--- src/rtl/sdram_arbiter.sv ---
// Two-master Avalon-MM arbiter in front of the single SDRAM controller port.
// Display reads win by default; the rasterizer is promoted after STARVE_LIMIT lost cycles.
module sdram_arbiter #(
    parameter int ADDR_W       = 25,
    parameter int DATA_W       = 16,
    parameter int MAX_PENDING  = 8,
    parameter int STARVE_LIMIT = 16
) (
    input  logic                  clk,
    input  logic                  reset_n,

    input  logic [ADDR_W-1:0]     m0_address,
    input  logic                  m0_read,
    output logic                  m0_waitrequest,
    output logic [DATA_W-1:0]     m0_readdata,
    output logic                  m0_readdatavalid,

    input  logic [ADDR_W-1:0]     m1_address,
    input  logic                  m1_read,
    input  logic                  m1_write,
    input  logic [DATA_W-1:0]     m1_writedata,
    input  logic [DATA_W/8-1:0]   m1_byteenable,
    output logic                  m1_waitrequest,
    output logic [DATA_W-1:0]     m1_readdata,
    output logic                  m1_readdatavalid,

    output logic [ADDR_W-1:0]     s_address,
    output logic                  s_read,
    output logic                  s_write,
    output logic [DATA_W-1:0]     s_writedata,
    output logic [DATA_W/8-1:0]   s_byteenable,
    input  logic                  s_waitrequest,
    input  logic [DATA_W-1:0]     s_readdata,
    input  logic                  s_readdatavalid,

    output logic                  err_unexpected
);

    localparam int PTR_W = $clog2(MAX_PENDING);
    localparam int CNT_W = PTR_W + 1;
    localparam int STV_W = $clog2(STARVE_LIMIT + 1);

    localparam logic [1:0] GNT_NONE = 2'd0;
    localparam logic [1:0] GNT_M0   = 2'd1;
    localparam logic [1:0] GNT_M1   = 2'd2;

    localparam logic [CNT_W-1:0] FIFO_DEPTH = CNT_W'(MAX_PENDING);
    localparam logic [STV_W-1:0] STARVE_MAX = STV_W'(STARVE_LIMIT);

    logic [1:0]             grant_q;
    logic [1:0]             grant;
    logic                   lock_q;

    logic [MAX_PENDING-1:0] tag_mem;
    logic [PTR_W-1:0]       wr_ptr;
    logic [PTR_W-1:0]       rd_ptr;
    logic [CNT_W-1:0]       count;

    logic [STV_W-1:0]       starve;
    logic                   rdv0_q;
    logic                   rdv1_q;
    logic [DATA_W-1:0]      rdata_q;
    logic                   err_q;

    logic                   m1_req;
    logic                   fifo_empty;
    logic                   fifo_full;
    logic                   pop;
    logic                   push;
    logic                   read_ok;
    logic                   m0_elig;
    logic                   m1_elig;
    logic                   cmd;
    logic                   accept;

    assign m1_req     = m1_read | m1_write;
    assign fifo_empty = (count == '0);
    assign fifo_full  = (count == FIFO_DEPTH);
    assign pop        = s_readdatavalid & ~fifo_empty;

    // A pop in the same cycle frees the slot a new read would take.
    assign read_ok = ~fifo_full | pop;
    assign m0_elig = m0_read & read_ok;
    assign m1_elig = m1_write | (m1_read & read_ok);

    always_comb begin
        grant = GNT_NONE;
        if (!reset_n)
            grant = GNT_NONE;
        else if (lock_q)
            grant = grant_q;
        else if (m1_elig && (starve == STARVE_MAX))
            grant = GNT_M1;
        else if (m0_elig)
            grant = GNT_M0;
        else if (m1_elig)
            grant = GNT_M1;
    end

    always_comb begin
        s_address    = m0_address;
        s_read       = 1'b0;
        s_write      = 1'b0;
        s_writedata  = m1_writedata;
        s_byteenable = '0;
        case (grant)
            GNT_M0: begin
                s_read       = m0_read;
                s_byteenable = '1;
            end
            GNT_M1: begin
                s_address    = m1_address;
                s_read       = m1_read;
                s_write      = m1_write;
                s_byteenable = m1_byteenable;
            end
            default: ;
        endcase
    end

    assign cmd    = s_read | s_write;
    assign accept = cmd & ~s_waitrequest;
    assign push   = accept & s_read;

    assign m0_waitrequest = (grant == GNT_M0) ? s_waitrequest : 1'b1;
    assign m1_waitrequest = (grant == GNT_M1) ? s_waitrequest : 1'b1;

    always_ff @(posedge clk) begin
        if (!reset_n) begin
            grant_q <= GNT_NONE;
            lock_q  <= 1'b0;
            tag_mem <= '0;
            wr_ptr  <= '0;
            rd_ptr  <= '0;
            count   <= '0;
            starve  <= '0;
            rdv0_q  <= 1'b0;
            rdv1_q  <= 1'b0;
            err_q   <= 1'b0;
        end else begin
            grant_q <= grant;
            // A presented but stalled command must be held to the same master.
            lock_q  <= cmd & s_waitrequest;

            if (push) begin
                tag_mem[wr_ptr] <= (grant == GNT_M1);
                wr_ptr          <= wr_ptr + 1'b1;
            end
            if (pop)
                rd_ptr <= rd_ptr + 1'b1;
            case ({push, pop})
                2'b10:   count <= count + 1'b1;
                2'b01:   count <= count - 1'b1;
                default: ;
            endcase

            if (!m1_req || (accept && (grant == GNT_M1)))
                starve <= '0;
            else if (starve != STARVE_MAX)
                starve <= starve + 1'b1;

            rdv0_q <= pop & ~tag_mem[rd_ptr];
            rdv1_q <= pop &  tag_mem[rd_ptr];

            if (s_readdatavalid && fifo_empty)
                err_q <= 1'b1;
        end
    end

    always_ff @(posedge clk) begin
        if (s_readdatavalid)
            rdata_q <= s_readdata;
    end

    assign m0_readdata      = rdata_q;
    assign m1_readdata      = rdata_q;
    assign m0_readdatavalid = rdv0_q;
    assign m1_readdatavalid = rdv1_q;
    assign err_unexpected   = err_q;

endmodule

--- config.mk ---
export PLATFORM = ihp-sg13g2
export DESIGN_NAME = sdram_arbiter
export DESIGN_NICKNAME = d
export VERILOG_FILES = /design/src/rtl/sdram_arbiter.sv
export SDC_FILE = /design/constraint.sdc
export NUM_CORES = 1
export LEC_CHECK = 0
export ABC_AREA = 1
export BUFFER_PORTS_ARGS = -buffer_cell sg13g2_buf_2
export CAP_MARGIN = 25
export CORE_MARGIN = 20
export CORE_UTILIZATION = 47
export CTS_BUF_LIST = sg13g2_buf_2
export DETAILED_ROUTE_END_ITERATION = 7
export PLACE_DENSITY = 0.91
export SLEW_MARGIN = 20
export SYNTH_ARGS = -nofsm -noshare
export SYNTH_HDL_FRONTEND = slang
export SYNTH_SLANG_ARGS = --single-unit
export TNS_END_PERCENT = 20
--- constraint.sdc ---
create_clock -name clk -period 1.9 [get_ports clk]
set_input_delay 0.38 -clock clk [delete_from_list [all_inputs] [get_ports clk]]
set_output_delay 0.38 -clock clk [all_outputs]
set_load 0.02 [all_outputs]
--- ihp-sg13g2_excerpts/config.mk ---
# Excerpt of ihp-sg13g2/config.mk
# The design's config.mk overrides what is set with ?=.
export DONT_USE_CELLS += \
sg13g2_lgcp_1 \
sg13g2_sighold \
sg13g2_slgcp_1 \
sg13g2_dfrbp_2
export CORE_MARGIN ?= 17.5
export PLACE_DENSITY ?= 0.65
export MIN_ROUTING_LAYER    ?= Metal2
export MAX_ROUTING_LAYER    ?= Metal5
--- ihp-sg13g2_excerpts/tech.lef ---
# Excerpt of ihp-sg13g2/lef/sg13g2_tech.lef
LAYER Metal1
  TYPE ROUTING ;
  DIRECTION HORIZONTAL ;
  PITCH 0.42 ;
  WIDTH 0.16 ;
END Metal1
LAYER Metal2
  TYPE ROUTING ;
  DIRECTION VERTICAL ;
  PITCH 0.48 ;
  WIDTH 0.20 ;
END Metal2
LAYER Metal3
  TYPE ROUTING ;
  DIRECTION HORIZONTAL ;
  PITCH 0.42 ;
  WIDTH 0.20 ;
END Metal3
LAYER Metal4
  TYPE ROUTING ;
  DIRECTION VERTICAL ;
  PITCH 0.48 ;
  WIDTH 0.20 ;
END Metal4
LAYER Metal5
  TYPE ROUTING ;
  DIRECTION HORIZONTAL ;
  PITCH 0.42 ;
  WIDTH 0.20 ;
END Metal5
# Excerpt of ihp-sg13g2/lef/sg13g2_stdcell.lef
SITE CoreSite
  CLASS CORE ;
  SIZE 0.48 BY 3.78 ;
END CoreSite
--- ihp-sg13g2_excerpts/setRC.tcl ---
# Excerpt of ihp-sg13g2/setRC.tcl
# kohm/um and pF/um, for estimates until the routed wires are extracted.
set_layer_rc -layer Metal2 -resistance 2.53519E-03 -capacitance 1.69121E-04
set_layer_rc -layer Metal3 -resistance 1.54329E-03 -capacitance 1.82832E-04
set_layer_rc -layer Metal4 -resistance 6.31424E-04 -capacitance 1.66454E-04
set_layer_rc -layer Metal5 -resistance 6.84051E-04 -capacitance 8.57431E-05
set_wire_rc -signal -resistance 2.07259E-03 -capacitance 1.73072E-04
set_wire_rc -clock -resistance 2.48603E-03 -capacitance 1.44812E-04
--- ihp-sg13g2_excerpts/cells.lib ---
/* Excerpt of the cell library that the flow read, with its values unchanged. Cells: for some kinds
   of gate, the type with the most instances after synthesis. Some cells of the worst setup path
   after synthesis are included. Some of that path's arcs have their delay table, in full. Where
   several tables fit an arc's edges, the slowest sets its delay; tables that set no delay on this
   path are left out. Further tables are examples, with their first few index points only. Other
   cells, attributes and tables are omitted. */
/* ihp-sg13g2/lib/sg13g2_stdcell_typ_1p20V_25C.lib */
library (sg13g2_stdcell_typ_1p20V_25C) {
  delay_model : table_lookup;
  capacitive_load_unit (1,pf);
  leakage_power_unit : "1pW";
  time_unit : "1ns";
  voltage_unit : "1V";
  nom_temperature : 25;
  nom_voltage : 1.2;
  operating_conditions (sg13g2_stdcell_typ_1p20V_25C) {
    process : 1;
    temperature : 25;
    voltage : 1.2;
  }
  power_lut_template (POWER_7x7ds1) {
    variable_1 : input_transition_time;
    variable_2 : total_output_net_capacitance;
  }
  lu_table_template (TIMING_DELAY_7x7ds1) {
    variable_1 : input_net_transition;
    variable_2 : total_output_net_capacitance;
  }
  power_lut_template (passive_POWER_7x1ds1) {
    variable_1 : input_transition_time;
  }
  cell (sg13g2_buf_1) {
    area : 7.2576;
    cell_leakage_power : 110.317;
    pin (X) {
      direction : "output";
      function : "A";
    }
    pin (A) {
      direction : "input";
      capacitance : 0.00226339;
    }
  }
  cell (sg13g2_dfrbpq_1) {
    area : 48.9888;
    cell_leakage_power : 510.516;
    pin (Q) {
      direction : "output";
      function : "IQ";
    }
    pin (CLK) {
      direction : "input";
      capacitance : 0.00276968;
      internal_power () {
        rise_power (passive_POWER_7x1ds1) {
          index_1 ("0.0186, 0.0966, 0.174");
          values ( \
            "0.0110468, 0.0106605, 0.0106869" \
          );
        }
      }
    }
    pin (D) {
      direction : "input";
      capacitance : 0.00141962;
    }
    pin (RESET_B) {
      direction : "input";
      capacitance : 0.00508666;
    }
    ff (IQ,IQN) {
      clear : "RESET_B'";
      clocked_on : "CLK";
      next_state : "D";
    }
  }
  cell (sg13g2_mux2_1) {
    area : 18.144;
    cell_leakage_power : 246.339;
    pin (X) {
      direction : "output";
      function : "(!S*A0)+(S*A1)";
      timing () {
        related_pin : "S";
        timing_sense : negative_unate;
        timing_type : combinational;
        when : "(A0 * !A1)";
        cell_fall (TIMING_DELAY_7x7ds1) {
          index_1 ("0.0186, 0.0966, 0.174, 0.3294, 0.6408, 1.263, 2.5074");
          index_2 ("0.001, 0.0234, 0.039, 0.0648, 0.108, 0.18, 0.3");
          values ( \
            "0.138607, 0.204684, 0.240811, 0.299048, 0.395457, 0.555442, 0.821987", \
            "0.171992, 0.237997, 0.274246, 0.332492, 0.428918, 0.58914, 0.855724", \
            "0.193266, 0.259153, 0.295551, 0.353757, 0.450214, 0.610351, 0.876965", \
            "0.223782, 0.289763, 0.326061, 0.384371, 0.480781, 0.640974, 0.90745", \
            "0.268417, 0.334422, 0.370815, 0.429111, 0.525507, 0.685743, 0.952196", \
            "0.330238, 0.396961, 0.433315, 0.491585, 0.588106, 0.748273, 1.01484", \
            "0.412935, 0.481315, 0.517845, 0.576458, 0.672935, 0.833431, 1.0999" \
          );
        }
      }
      internal_power () {
        related_pin : "S";
        rise_power (POWER_7x7ds1) {
          index_1 ("0.0186, 0.0966");
          index_2 ("0.001, 0.0234, 0.039");
          values ( \
            "0.00907677, 0.00945737, 0.00948487", \
            "0.00898543, 0.00934673, 0.00940513" \
          );
        }
      }
    }
    pin (A0) {
      direction : "input";
      capacitance : 0.00278055;
    }
    pin (A1) {
      direction : "input";
      capacitance : 0.00288461;
    }
    pin (S) {
      direction : "input";
      capacitance : 0.00505031;
    }
  }
  cell (sg13g2_nand3_1) {
    area : 9.072;
    pin (Y) {
      direction : "output";
      function : "!(A*B*C)";
      timing () {
        related_pin : "A";
        timing_sense : negative_unate;
        timing_type : combinational;
        cell_fall (TIMING_DELAY_7x7ds1) {
          index_1 ("0.0186, 0.0966, 0.174, 0.3294, 0.6408, 1.263, 2.5074");
          index_2 ("0.001, 0.0234, 0.039, 0.0648, 0.108, 0.18, 0.3");
          values ( \
            "0.0439296, 0.180243, 0.273306, 0.426913, 0.684112, 1.11264, 1.82685", \
            "0.0694206, 0.217081, 0.310674, 0.464647, 0.722055, 1.15111, 1.86538", \
            "0.0856332, 0.252329, 0.347774, 0.502035, 0.759518, 1.18809, 1.90242", \
            "0.108146, 0.311207, 0.416124, 0.575859, 0.834069, 1.2623, 1.97746", \
            "0.140848, 0.401689, 0.527262, 0.708536, 0.98259, 1.41476, 2.12781", \
            "0.187646, 0.531913, 0.692326, 0.915855, 1.23504, 1.70455, 2.43509", \
            "0.254861, 0.712685, 0.926169, 1.21319, 1.61689, 2.17871, 2.99382" \
          );
        }
      }
    }
    pin (A) {
      direction : "input";
      capacitance : 0.00287977;
    }
    pin (B) {
      direction : "input";
      capacitance : 0.00300949;
    }
    pin (C) {
      direction : "input";
      capacitance : 0.00297917;
    }
  }
}
The excerpt's cells in the synthesized netlist
{ "synth_cells_by_type": {"columns": ["cell", "n", "area_um2"], "rows": [
  ["dfrbpq_1", 45, 2204.5],
  ["mux2_1", 41, 743.9],
  ["buf_1", 34, 246.8],
  ["nand3_1", 9, 81.6],
  ["types not in the excerpt (23)", 167, 1437.0],
  ["all cells", 296, 4713.8]
]} }

Slew, load and delay along the worst setup path after synthesis
OpenSTA, ideal clock, no wires.
{ "synth_launch": {"path_type": "in2out", "port_arrival_ns": 0.3800} }
{ "synth_arcs": {"columns": ["cell", "arc", "edge_in_out", "in_slew_ns", "fanout", "load_cap_pF", "arc_delay_ns", "out_arrival_ns"], "rows": [
  ["buf_16", "A->X", "fall->fall", 0.0000, 10, 0.0441, 0.0619, 0.4419],
  ["nor2_2", "A->Y", "fall->rise", 0.0236, 2, 0.0056, 0.0548, 0.4968],
  ["nor2b_2", "B_N->Y", "rise->rise", 0.0461, 1, 0.0058, 0.1060, 0.6028],
  ["nor2_2", "B->Y", "rise->fall", 0.0490, 3, 0.0114, 0.0438, 0.6465],
  ["nand2_2", "A->Y", "fall->rise", 0.0319, 2, 0.0056, 0.0307, 0.6773],
  ["nand3_1", "A->Y", "rise->fall", 0.0355, 3, 0.0113, 0.1131, 0.7904],
  ["nor2b_2", "A->Y", "fall->rise", 0.1178, 2, 0.0084, 0.0797, 0.8701],
  ["buf_2", "A->X", "rise->rise", 0.0692, 10, 0.0439, 0.1468, 1.0169],
  ["buf_2", "A->X", "rise->rise", 0.0989, 10, 0.0510, 0.1713, 1.1882],
  ["mux2_1", "S->X", "rise->fall", 0.1129, 1, 0.0200, 0.2324, 1.4206]
]} }
{ "synth_capture": {"arrival_time_ns": 1.4206, "required_ns": 1.5200, "setup_slack_ns": 0.0994} }

==> results summary <==
The first-pass detailed-route iteration total came out at 4. The relative max-transition margin came out at 88.48%. Once the floorplan was initialized, standard cells occupied 49.96% of the core.

The netlist uses 27 different library cells. TritonCTS built the clock tree. The clock reaches the later pin of the worst-skew pair after 260 ps. The final clock period utilization by the worst path came out at between 90% and 100%. The die covers 0.01964 sq mm. The internal portion of total power is 1866 uW. Walking the worst path, the cells encountered are inv_2, nor2_2, nor2b_2, nor2_2, nand2_2, nand3_1, nor2b_2, buf_8, buf_8, mux2_1, buf_8. The via density per instance came out at 5.074. The largest buffer count on any clock path came out at 2.

Ranked by total cell area, the synthesized netlist is headed by dfrbpq_1, mux2_1, buf_1, nor2_1, nor3_1. The worst path buffer plus inverter count came out at 4. The slew at the pin closest to its max-slew limit came out at 289.0 ps. Combinational cells account for 30.4% of the total power. By instance count, the cell type seen most on the critical path is buf_8.

The number of tap instances is 0. The placement row count came out at 25. The via count of the first global-routing pass is 2413. After layout, the minimum clock period comes to 1812 ps. The count of final hold-check violations came out at 0. The number of buffers created by CTS came out at 9. The clock skew after layout came out at 10.60 ps. Among all flip-flop cells after synthesis, the most frequent one is dfrbpq_1. The power per cell area is 396.7 mW/mm^2. The count of inserted antenna diode cells came out at 0.

The setup total negative slack is 0 ps. STA classifies the critical path startpoint as a register. The detailed placement HPWL came out at 9677 um. The leakage power is 0.2360 uW. The share of Yosys cell area claimed by the top area cell type came out at between 40% and 50%. The gate count after technology mapping came out at 296. The global-route congestion overflow total came out at 0. Setup repair after global routing could not meet its margin everywhere.

The remaining antenna violation count came out at 0. The number of antenna violations at the first check in global routing is 0. The width of the chip is 140.1 um. The core area is between 0.009 and 0.01 sq mm. The count of warnings emitted by yosys is 1. The worst setup path is of the register to output port kind. The total DRC errors in the routed layout is 0. The number of endpoints failing setup at the final stage came out at 0. IR analysis of the VDD net gives a maximum drop of 6.034 mV. The max-slew violation count is 0. The biggest cell delay along the critical path came out at 220 ps. The relative area change from synthesis to final layout is 36.10%. The clock share of power is 11.6%. The count of clock tree sinks came out at 45. Timing would allow up to 551.8 MHz. Data arrives at the worst endpoint at 1430 ps. The power after layout came out at 2545 uW. The required time at the endpoint of the critical path came out at roughly 1500 ps. The total wire length is 11620 um. The largest fanout on the critical path is 8. The wire length of the first global-routing pass came out at about 16000 um. The number of vias in the routed layout came out at around 2400. The die is 140.1 um tall.

The run finished with clean final reports. Input and output buffers added on the ports amount to 140. The cell with the biggest individual delay on the critical path is dfrbpq_2. The average wire per cell in the routed design is 24.45 um. Ranked by instance count, the synthesized netlist is headed by dfrbpq_1, mux2_1, buf_1, inv_1, nor2_1. The clock tree synthesis step divided the H-tree into 3 levels. After clock tree synthesis, the clock-pin slew on the worst setup and hold paths is around 70 ps. The number of maximum-capacitance constraint violations came out at 0. The final net count came out at 565.

The fraction of layout instances using a drive strength above 1 came out at 38.95%. The cell family contributing the most delay on the critical path is simple AND/OR/NAND/NOR gates. The initial DRC count is 94. The combined area of all synthesized cells is 0.004714 sq mm. The worst hold path belongs to the class register to register. The most frequent cell after synthesis is dfrbpq_1. The final weighted congestion in routability-driven placement is 0.6679.

The pre-CTS worst setup slack came out at 32.48 ps. The worst setup path is captured at an output port. The number of max-fanout violations in the final report came out at 0. The number of flip-flops and latches in the synthesized netlist is 45. The global-route usage over all layers came out at ~7.7%.

The net switching power came out at 679.1 uW. The share of the yosys chip area belonging to registers came out at 46.77%. The final worst slack came out at 87.72 ps. The biggest area contributor in the post-synthesis netlist is dfrbpq_1.

Sequential cells account for between 50 and 60% of the total power. The switching part of the total power came out at 26.68%. For this design the top-level I/O count stands at 173. The clock root buffer is buf_2. The largest net degree at the start of global routing is 9. After synthesis, the mean cell area works out to 15.93 sq um.
-- state kept, by name, indices dropped and copies added (netlist names) --
signal,count
lock_q,1
count,4
wr_ptr,3
grant_q,2
starve,5
m0_readdatavalid,1
m1_readdatavalid,1
rd_ptr,3
m0_readdata,16
err_unexpected,1
tag_mem,8
-- cells by family after synthesis --
group / Yosys count / share of synthesized area (%)
simple gates: 98 / 18.09
compound gates: 37 / 7.428
buf+inv: 71 / 10.85
xor+xnor: 3 / 0.9238
mux: 41 / 15.78
other cells: 1 / 0.1540
flops: 45 / 46.77
-- repair_timing --
action                                  CTS  global route
gates resized for setup                   2            16
cloned                                    0             0
endpoints found under the setup margin   29            28
pin swaps                                 1             3
hold buffers                              0             0
setup buffers                             3             7
-- path summary, 6_finish.rpt --
| check | from | endpoint | slack, ps | cells after the start |
|---|---|---|---|---|
| worst min-delay path | starve[0] | starve[0] | 280 | 1 |
| worst max-delay path | count[3] | s_address[15] | 90 | 11 |
| worst max register to register | count[3] | tag_mem[6] | 220 | 16 |
| worst min register to register | starve[0] | starve[0] | 280 | 1 |
-- cell usage in the layout (no fill, tap or decap), types with 8 or more instances in the layout --
master	count
tiehi	45
buf_2	145
nand2_2	8
nand3_1	9
nand2_1	18
mux2_1	41
dfrbpq_1	40
inv_1	31
buf_8	10
nor3_1	19
buf_1	16
nor2_1	23
o21ai_1	15
a21oi_1	17
-- cell type report --
type	count	area, sq um
Clock buffer	9	81.65
Tie cell	45	326.6
Multi-Input combinational cell	179	2010
Clock inverter	3	16.33
Inverter	32	181.4
Fill cell	439	3019
Timing Repair Buffer	162	1586
Sequential cell	45	2214
-- metrics by stage --
stage / utilization (%) / hold slack, ps / instances / cell area [sq um]
global route: 68.00 / 270.9 / 475 / 6416
global placement: 64.71 / 265.3 / 453 / 6105
floorplan: - / 249.3 / 340 / 5033
detailed placement: 64.71 / 266.9 / 453 / 6105
CTS: 66.29 / 288.2 / 468 / 6254
finish: 68.00 / 284.4 / 475 / 6416
-- power groups by stage --
| stage | Clock, uW | Combinational [uW] | Sequential (uW) |
|---|---|---|---|
| after global placement | 0 | 678 | 1490 |
| after CTS | 308 | 717 | 1470 |
| after floorplan | 0 | 462 | 1510 |
| final | 295 | 774 | 1480 |
| after detailed placement | 0 | 706 | 1490 |
| after global routing | 344 | 838 | 1480 |
-- worst register-to-register path, delay by kind of cell, from the launching register on --
family / cells / stage delay (ps)
compound gates: 2 / 170
simple gates: 10 / 890
buf+inv: 4 / 260
flops: 1 / 220
-- metal layers --
metal   wire (um)  up-vias  track usage, %
Metal5          0        -               0
Metal4        357        0         0.02387
Metal2       5173     1056           17.02
Metal1          -     1295               -
Metal3       6085       59           14.06
No activity file was read; power rests on OpenSTA's default activity.
